<file path="src/rtl/seven_seg_scanner.sv">
// seven_seg_scanner: time-multiplexed 4-digit 7-segment driver.
// Ports: clk, rst_n (sync, active-low), digits_in[19:0] (four 5-bit
// codes, digit3 leftmost), dp_in (digit0 decimal point);
// an[3:0] anodes, seg[6:0] cathodes a..g, dp cathode (all active-low),
// frame_start pulses on the edge that snapshots a new frame.
module seven_seg_scanner #(
    parameter int REFRESH_CYCLES = 100000,
    parameter int BLANK_CYCLES   = 4
) (
    input  logic        clk,
    input  logic        rst_n,
    input  logic [19:0] digits_in,
    input  logic        dp_in,
    output logic [3:0]  an,
    output logic [6:0]  seg,
    output logic        dp,
    output logic        frame_start
);

    localparam int CW = $clog2(REFRESH_CYCLES);
    localparam logic [CW-1:0] LAST  = CW'(REFRESH_CYCLES - 1);
    localparam logic [CW-1:0] BLANK = CW'(BLANK_CYCLES);

    logic [CW-1:0] cnt;
    logic [1:0]    idx;
    logic [19:0]   shadow;
    logic          shadow_dp;
    logic [4:0]    cur_code;

    // Code of the digit currently being scanned, from the frame snapshot.
    always_comb begin
        cur_code = shadow[4:0];
        case (idx)
            2'd0: cur_code = shadow[4:0];
            2'd1: cur_code = shadow[9:5];
            2'd2: cur_code = shadow[14:10];
            2'd3: cur_code = shadow[19:15];
            default: cur_code = shadow[4:0];
        endcase
    end

    // Active-low {g,f,e,d,c,b,a}. Codes with bit4 set are either the
    // minus sign (5'b10001) or blank.
    function automatic logic [6:0] decode(input logic [4:0] code);
        logic [6:0] s;
        s = 7'b1111111;
        if (code[4]) begin
            s = (code == 5'b10001) ? 7'b0111111 : 7'b1111111;
        end else begin
            case (code[3:0])
                4'h0: s = 7'b1000000;
                4'h1: s = 7'b1111001;
                4'h2: s = 7'b0100100;
                4'h3: s = 7'b0110000;
                4'h4: s = 7'b0011001;
                4'h5: s = 7'b0010010;
                4'h6: s = 7'b0000010;
                4'h7: s = 7'b1111000;
                4'h8: s = 7'b0000000;
                4'h9: s = 7'b0010000;
                4'hA: s = 7'b0001000;
                4'hB: s = 7'b0000011;
                4'hC: s = 7'b1000110;
                4'hD: s = 7'b0100001;
                4'hE: s = 7'b0000110;
                4'hF: s = 7'b0001110;
                default: s = 7'b1111111;
            endcase
        end
        return s;
    endfunction

    always_ff @(posedge clk) begin
        if (!rst_n) begin
            cnt         <= '0;
            idx         <= 2'd0;
            shadow      <= 20'hFFFFF;
            shadow_dp   <= 1'b0;
            an          <= 4'b1111;
            seg         <= 7'b1111111;
            dp          <= 1'b1;
            frame_start <= 1'b0;
        end else begin
            if (cnt == LAST) begin
                cnt <= '0;
                idx <= idx + 2'd1;
            end else begin
                cnt <= cnt + 1'b1;
            end

            // Snapshot only at the top of a frame so a scroll step
            // cannot tear the displayed number.
            if (cnt == '0 && idx == 2'd0) begin
                shadow      <= digits_in;
                shadow_dp   <= dp_in;
                frame_start <= 1'b1;
            end else begin
                frame_start <= 1'b0;
            end

            // Blank window at the start of every slot hides the
            // anode switch (ghosting guard) and the shadow reload.
            if (cnt < BLANK) begin
                an  <= 4'b1111;
                seg <= 7'b1111111;
                dp  <= 1'b1;
            end else begin
                an  <= ~(4'b0001 << idx);
                seg <= decode(cur_code);
                dp  <= ~(idx == 2'd0 && shadow_dp);
            end
        end
    end

endmodule

</file>
<file path="config.mk">
export PLATFORM = ihp-sg13g2
export DESIGN_NAME = seven_seg_scanner
export DESIGN_NICKNAME = d
export VERILOG_FILES = /design/src/rtl/seven_seg_scanner.sv
export SDC_FILE = /design/constraint.sdc
export NUM_CORES = 1
export LEC_CHECK = 0
export CAP_MARGIN = 10
export CORE_ASPECT_RATIO = 1.1
export CORE_UTILIZATION = 25
export CTS_CLUSTER_SIZE = 5
export DETAILED_ROUTE_END_ITERATION = 8
export DONT_BUFFER_PORTS = 1
export PLACE_DENSITY = 0.49
export SLEW_MARGIN = 5
export SYNTH_ARGS = -nofsm -noshare
export SYNTH_HDL_FRONTEND = slang
export SYNTH_SLANG_ARGS = --single-unit
export TNS_END_PERCENT = 5
</file>
<file path="constraint.sdc">
create_clock -name clk -period 1.81 [get_ports clk]
set_input_delay 0.362 -clock clk [delete_from_list [all_inputs] [get_ports clk]]
set_output_delay 0.362 -clock clk [all_outputs]
set_load 0.01 [all_outputs]
</file>
# Yosys cells after proc, flatten, opt, wreduce, memory -nomap -nowiden
# Memories as Yosys holds them, arrays and structs flattened.
# Index checks and enable logic that the tools add are counted.
[word_totals]
ff_bits = 53
rom_bits = 112
elab_cells = 31
mem_count = 1
[classes]
addsub = 2
magnitude_cmp = 1
n_eq_ne = 5
n_shift = 1
n_mux = 4
bitwise_logic = 3
n_reduce_logical = 6
[memory_table]
columns = ["memory", "words", "word_bits", "read_ports", "rd_ports_with_merged_regs", "wr", "line", "text"]
rows = [
  ["(name not given)", 16, 7, 1, 0, 0, "50", "case (code[3:0])"],
]
[op_table]
columns = ["operator", "count"]
rows = [
  ["$pmux 5 s4", 1],
  ["$add 17x1->17 const B", 1],
  ["$eq 17x17->1 const B", 1],
  ["$logic_not 17->1", 1],
  ["$lt 17x3->1 const B", 1],
  ["$mux 7", 2],
  ["$eq 5x5->1 const B", 1],
  ["$eq 2x2->1 const B", 2],
  ["$not 4->4", 1],
  ["$reduce_or 2->1", 2],
  ["$shl 1x2->4 const A", 1],
  ["$add 2x1->2 const B", 1],
  ["$eq 2x1->1 const B", 1],
  ["$logic_and 1x1->1", 2],
  ["$logic_not 2->1", 1],
  ["$not 1->1", 2],
  ["$mux 1", 1],
]

# Depth between registers and ports, before layout
# Gate-level depths: netlist (run 1).
[logic_depth]
word_depth = 5
ltp_mapped = 7

# Worst setup path after synthesis (run 1)
# Ideal clock, no wire load.
[synth_path]
path_type = "flip-flop to flip-flop"
start = "reg cnt[1]"
end = "reg cnt[12]"
setup_ps = 120
arrival_ps = 967
required_time_ps = 1690
setup_slack_ps = 723
stages_incl_launch_ff = 7
path_buffers = 1
synth_period_minus_slack_ps = 1087
path_cell_list = "dfrbpq_1 > and4_1 > and4_1 > buf_8 > nand4_1 > xor2_1 > nor2_2"
[synth_between]
elab_chain_len = 2
elab_cells_between_ends = 3
classes_between = "1 x add/sub; 1 x eq/ne; 1 x reduce/logical"
[synth_lines]
columns = ["item", "line", "text"]
rows = [
  ["start: declaration", "24", "logic [CW-1:0] cnt;"],
  ["start signal: assignment", "88", "cnt <= cnt + 1'b1;"],
  ["parallel branches: the longest is 2 deep, another holds $add 17x1->17", "n/a", ""],
]
# Parallel ways; which one is timed is not known.
# A chain may end at the register's enable or synchronous reset.

# Worst setup path after layout (run 1)
[layout_path]
start = "reg cnt[11]"
end = "reg shadow[12]"
[layout_between]
elab_chain_len = 2
[layout_lines]
columns = ["item", "line", "text"]
rows = [
  ["$logic_not 17->1", "93", "if (cnt == '0 && idx == 2'd0) begin"],
  ["$logic_and 1x1->1", "93", ""],
  ["end signal: assignment", "94", "shadow <= digits_in;"],
  ["end: declaration", "26", "logic [19:0] shadow;"],
]
# Every way passes these cells.

==> results of run 1 <==
[critical path, cell delays in order (launching register included)]
cell and delay [ns]:
dfrbpq_1 0.21, nor4_2 0.19, nand4_1 0.31, nor2b_2 0.30, buf_1 0.21, nand2_1 0.10
nand3_1 0.05
[worst paths after layout]
check	from	end	slack (ns)	cells after the start
setup / recovery	cnt[11]$_SDFF_PP0_	shadow[12]$_SDFFE_PN1P_	0.32	6
hold / removal	rst_n	cnt[3]$_SDFF_PP0_	0.27	1
setup reg to reg	cnt[11]$_SDFF_PP0_	shadow[12]$_SDFFE_PN1P_	0.32	6
hold reg to reg	shadow_dp$_SDFFE_PN0P_	dp$_SDFF_PP1_	0.28	1
[power breakdown]
group,internal [mW],total (mW),switching (mW)
clock,0.371,0.653,0.281
combinational,0.0895,0.211,0.121
sequential,1.60,1.63,0.0326
total,2.06,2.49,0.435
[synth_stat cells]
cell | count | area [µm²]
xor2_1 | 13 | 189
nor2_2 | 2 | 21.8
a221oi_1 | 1 | 14.5
o21ai_1 | 5 | 45.4
nor3_2 | 1 | 16.3
nor3_1 | 2 | 18.1
buf_2 | 1 | 9.07
nor4_2 | 4 | 87.1
a22oi_1 | 1 | 10.8
nand2_2 | 20 | 218
nor4_1 | 1 | 10.9
tiehi | 1 | 7.26
nand3_1 | 36 | 327
nand4_1 | 6 | 65.3
mux2_1 | 2 | 36.3
nor2b_2 | 1 | 12.7
nor2b_1 | 3 | 27.2
or2_1 | 1 | 9.07
buf_4 | 3 | 43.5
nand2b_1 | 3 | 27.2
and2_1 | 11 | 99.8
xnor2_1 | 6 | 87.1
inv_1 | 3 | 16.3
dfrbpq_1 | 53 | 2600
nor2_1 | 16 | 116
buf_1 | 2 | 14.5
a21oi_1 | 1 | 9.07
buf_16 | 1 | 45.4
mux4_1 | 5 | 191
nand2_1 | 31 | 225
buf_8 | 6 | 142
and4_1 | 3 | 43.5
nand3b_1 | 3 | 38.1
nand2b_2 | 2 | 29.0
[logic make-up (layout without fill, tap and decap cells)]
group                  count (synthesis)  count (layout)  share of synthesized area (%)
other                                  1              53                          0.150
buffers and inverters                 16              27                           5.58
multiplexers                           7               7                           4.68
XOR/XNOR                              19              19                           5.69
flip-flops                            53              53                           53.6
AND/OR/NAND/NOR                      146             146                           28.7
AO/OA/AOI/OAI                          8               8                           1.65
[per-layer routing]
metal / GRT usage [%] / wire [µm] / up-vias
Metal4: 0 / 0 / 0
Metal5: 0 / 0 / -
Metal1: - / - / 966
Metal2: 8.35 / 3930 / 695
Metal3: 6.05 / 3600 / 0
[through the flow]
| stage | std cells | hold slack [ns] |
|---|---|---|
| finish | 313 | 0.274 |
| global route | 313 | 0.265 |
| CTS | 313 | 0.279 |
| detailed placement | 301 | 0.269 |
| global placement | 301 | 0.264 |
| floorplan | 302 | 0.247 |
[final cells by class]
| type | count | area [µm²] |
|---|---|---|
| clock buffer | 9 | 212 |
| clock inverter | 3 | 16.3 |
| fill | 1305 | 13700 |
| inverter | 3 | 16.3 |
| multi-input combinational | 180 | 1970 |
| sequential | 53 | 2600 |
| tie | 53 | 385 |
| timing repair buffer | 12 | 88.9 |
[flip-flops by register name (all words and copies together) (netlist names)]
register,cells
cnt,17
idx,2
shadow_dp,1
dp,1
seg,7
an,4
frame_start,1
shadow,20
==> run summary, run 1 <==
Mapped Cells = 250
TritonCTS buffer count = 9
Routed Antenna Nets = 0
DR vias/cell = 5.31
Data required, critical path = 1.87 ns
Post-route cell area = 5290 µm²
Number of port buffers = 0
Count of cell types in the netlist = 34
Initial DRC Count = 53
Share of layout cells above drive strength 1 = 12.8%
Maximum fanout along the worst path = 8
# Post-CTS Setup Buffers = 0
Most frequent cells in the layout = 53 x dfrbpq_1, 53 x tiehi, 36 x nand3_1
Syn. warnings = 1
Vias in the first global route = 1839
Fin. max-slew vios = 0
Hold Path Class = primary input to flip-flop
Leakage Power = 876 nW
Syn Area/Cell = 19.4 µm²
Hpwl dp = 5700 µm
P&R area growth vs syn = 9.09%
Post-route DRC = 0
CP endpoint kind = flip-flop
Final setup vio count = 0
Hold Vio Cnt, Final = 0
First-pass GRT wire length = 11900 µm
Cell area after synthesis = 4850 µm²
Worst slew pin tran = 0.307 ns
Final #Nets = 335
Largest net degree at the start of global routing = 30
IO Pins = 36
Initial Utilization = 25.5%
Via count = 1661
Final core utilization = 27.8%
Max-cap viol count = 0
Hold_buf cts = 0
Routed wire length per instance = 24.0 µm
Clk buf depth = 2
Ant. Diodes = 0
Worst skew pair latency = 0.18 ns
CTS Sinks = 53
Die width = 168 µm
Setup TNS Final = 0 ns
Status = finished clean
Setup WS pre-CTS = 0.271 ns
RSZ-0062 raised after global routing = no
Chip height = 181 µm
Register bit count reported by yosys = 53
Post-layout minimum cycle time = 1.49 ns
Crit path DAT = 1.55 ns
Final GP Congestion = 0.485
Final Power = 2.49 mW
Total Wirelength = 7520 µm
Final Cycle Share = 82.4%
Startpoint Class = flip-flop
PD cells = 471 nW/µm²
Antenna violations before repair = 0
Final worst slack = 0.318 ns
Critical path class = flip-flop to flip-flop
Root buf cell = buf_8
Max Freq = 0.670 GHz
CTS H-tree lvls = 3
DR pass1 iterations = 3
Global Route Usage Sum = 3.55%
Clock transition at path regs = 0.03 ns
Worst relative slew slack = 87.8%
Well Taps = 0
Core area = 19000 µm²
Post-CTS Resized = 0
Peak VDD IR = 3.76 mV
Num rows = 38
Max-fanout violation count = 0
GRT overflow = 0
Post-synthesis sequential area ratio = 53.6%
Die area = 30400 µm²
CTS tree = built
Clock skew = 0.00451 ns
Placed cell areas = 5060 µm²
(Power assumes the default switching activity.)
==> run 2, diff against run 1 <==
==> constraint.sdc (replaced) <==
create_clock -name clk -period 1.45 [get_ports clk]
set_input_delay 0.29 -clock clk [delete_from_list [all_inputs] [get_ports clk]]
set_output_delay 0.29 -clock clk [all_outputs]
set_load 0.01 [all_outputs]
==> run 2 against run 1 <==
Net effect: design area up 1.7%; global-route usage rose by 0.088 points; flip-flop and latch count unchanged; register-to-register slack worse by 0.16 ns; largest power group unchanged; non-clock buffer count grew 10; largest cell class unchanged; cell count grew 3.2%; power is 26% higher; die area unchanged; sequential power increased by 25%; core utilization rose by 0.48 points; clock-buffer cell count stayed put.
==> run summary, run 2 (synthesized netlist as in run 1, its figures left out) <==
Initial Utilization = 25.5% (unchanged)
Maximum fanout along the worst path = 8 (unchanged)
Startpoint Class = flip-flop
Total Wirelength = 7600 µm (+0.98%)
Placed cell areas = 5130 µm² (+1.5%)
Via count = 1754 (+5.6%)
Worst path most repeated cell = buf_1
Post-layout minimum cycle time = 1.29 ns (-0.201 ns)
Status = finished clean
CTS Sinks = 53 (unchanged)
Max-cap viol count = 0 (unchanged)
Worst relative slew slack = 90.0% (+2.2 points)
Critical path class = flip-flop to flip-flop
Final #Nets = 345 (+3.0%)
Die area = 30400 µm² (unchanged)
Largest registers = shadow x20, cnt x17, seg x7
Ant. Diodes = 0 (unchanged)
Setup TNS Final = 0 ns (unchanged)
Placed insts = 309 (+2.7%)
CP Cell Sequence = nor4_2 -> nand4_1 -> buf_2 -> nor2b_2 -> buf_1 -> buf_1 -> nand2_1 -> nand3_1
Max-fanout violation count = 0 (unchanged)
IO Pins = 36 (unchanged)
Well Taps = 0 (unchanged)
P&R area growth vs syn = 11.0%
Leakage Power = 871 nW (-0.52%)
WP buf/inv = 3 (+2)
Root buf cell = buf_8
Final Cycle Share = 89.0% (+6.6 points)
Hold Path Class = primary input to flip-flop
CP endpoint kind = flip-flop
Data required, critical path = 1.51 ns (-0.36 ns)
Fin. max-slew vios = 0 (unchanged)
Num rows = 38 (unchanged)
Final setup vio count = 0 (unchanged)
Metal2 Routed Length = 3890 µm (-1.0%)
Final core utilization = 28.3% (+0.48 points)
Antenna violations before repair = 0 (unchanged)
Post-route DRC = 0 (unchanged)
GRT overflow = 0 (unchanged)
CP delay by family, top = simple AND/OR/NAND/NOR gates
Peak VDD IR = 5.84 mV (+55%)
DR vias/cell = 5.43 (+2.3%)
Fin cells = 323 (+3.2%)
DR WL Metal3 = 3690 µm (+2.5%)
Max Freq = 0.775 GHz (+16%)
Initial DRC Count = 85 (+60%)
Clock skew = 0.00328 ns (-0.00124 ns)
Setup WS pre-CTS = 0.0983 ns (-0.172 ns)
Share of layout cells above drive strength 1 = 13.0% (+0.22 points)
Wire length on Metal4 = 24 µm (+24 µm)
Crit path DAT = 1.35 ns (-0.20 ns)
Largest register FFs = 20 (unchanged)
Hold Slack = 0.204 ns (-0.0701 ns)
Die width = 168 µm (unchanged)
Clock transition at path regs = 0.03 ns (about the same)
Vias in the first global route = 1990 (+8.2%)
Max stage delay cell, worst path = dfrbpq_1
Global Route Usage Sum = 3.63% (+0.088 points)
Routed Antenna Nets = 0 (unchanged)
CTS H-tree lvls = 3 (unchanged)
Clk buf depth = 2 (unchanged)
DR pass1 iterations = 4 (+1)
Final worst slack = 0.159 ns (-0.159 ns)
Largest net degree at the start of global routing = 30 (unchanged)
Hpwl dp = 5880 µm (+3.1%)
Routed wire length per instance = 23.5 µm (-2.1%)
First-pass GRT wire length = 12500 µm (+4.6%)
Worst slew pin tran = 0.251 ns (-0.0559 ns)
Final GP Congestion = 0.482 (-0.47%)
CP max stage delay = 0.21 ns (-0.10 ns)
Most frequent cells in the layout = 53 x dfrbpq_1, 53 x tiehi, 36 x nand3_1
CTS tree = built
TritonCTS buffer count = 9 (unchanged)
Hold Vio Cnt, Final = 0 (unchanged)
Chip height = 181 µm (unchanged)
PD cells = 584 nW/µm² (+24%)
Worst skew pair latency = 0.18 ns (about the same)
Number of port buffers = 0 (unchanged)
Register with the most flip-flops = shadow
Core area = 19000 µm² (unchanged)
Final Power = 3.14 mW (+26%)
Post-route cell area = 5380 µm² (+1.7%)
Filler instances = 1295 (-0.77%)
-- run 2: report_power, final --
part,switching [mW],internal [mW]
Sequential,0.0423,1.99
Combinational,0.153,0.121
Clock,0.366,0.463
-- run 2: worst register-to-register path, stage by stage (launching register included) --
cell	delay (ns)
dfrbpq_1	0.21
nor4_2	0.18
nand4_1	0.13
buf_2	0.11
nor2b_2	0.10
buf_1	0.13
buf_1	0.16
nand2_1	0.10
nand3_1	0.05
-- run 2: layout make-up --
cell class / instances / area, µm² / area share (%)
inverter: 3 / 16.3 / 0.304
tie: 53 / 385 / 7.15
timing repair buffer: 22 / 180 / 3.34
multi-input combinational: 180 / 1970 / 36.7
sequential: 53 / 2600 / 48.3
clock buffer: 9 / 212 / 3.95
clock inverter: 3 / 16.3 / 0.304
-- run 2: repair_timing --
| action | 4_1_cts | 5_1_grt |
|---|---|---|
| resized for setup | 0 | 0 |
| setup endpoints to repair | 0 | 11 |
| setup buffers | 0 | 2 |
| hold buffers | 0 | 0 |
-- run 2: layer usage --
| layer | vias up | share of wire [%] | GRT usage [%] |
|---|---|---|---|
| Metal4 | 0 | 0.32 | 0 |
| Metal2 | 759 | 51 | 8.47 |
| Metal5 | - | 0 | 0 |
| Metal3 | 6 | 49 | 6.27 |
| Metal1 | 989 | - | - |
-- run 2: worst paths after layout --
kind,from,endpoint,slack (ns),cells past startpoint
worst max-delay path,cnt[11]$_SDFF_PP0_,shadow[8]$_SDFFE_PN1P_,0.16,8
worst max register to register,cnt[11]$_SDFF_PP0_,shadow[8]$_SDFFE_PN1P_,0.16,8
worst min register to register,shadow_dp$_SDFFE_PN0P_,dp$_SDFF_PP1_,0.28,1
worst min-delay path,rst_n,shadow[4]$_SDFFE_PN1P_,0.20,1
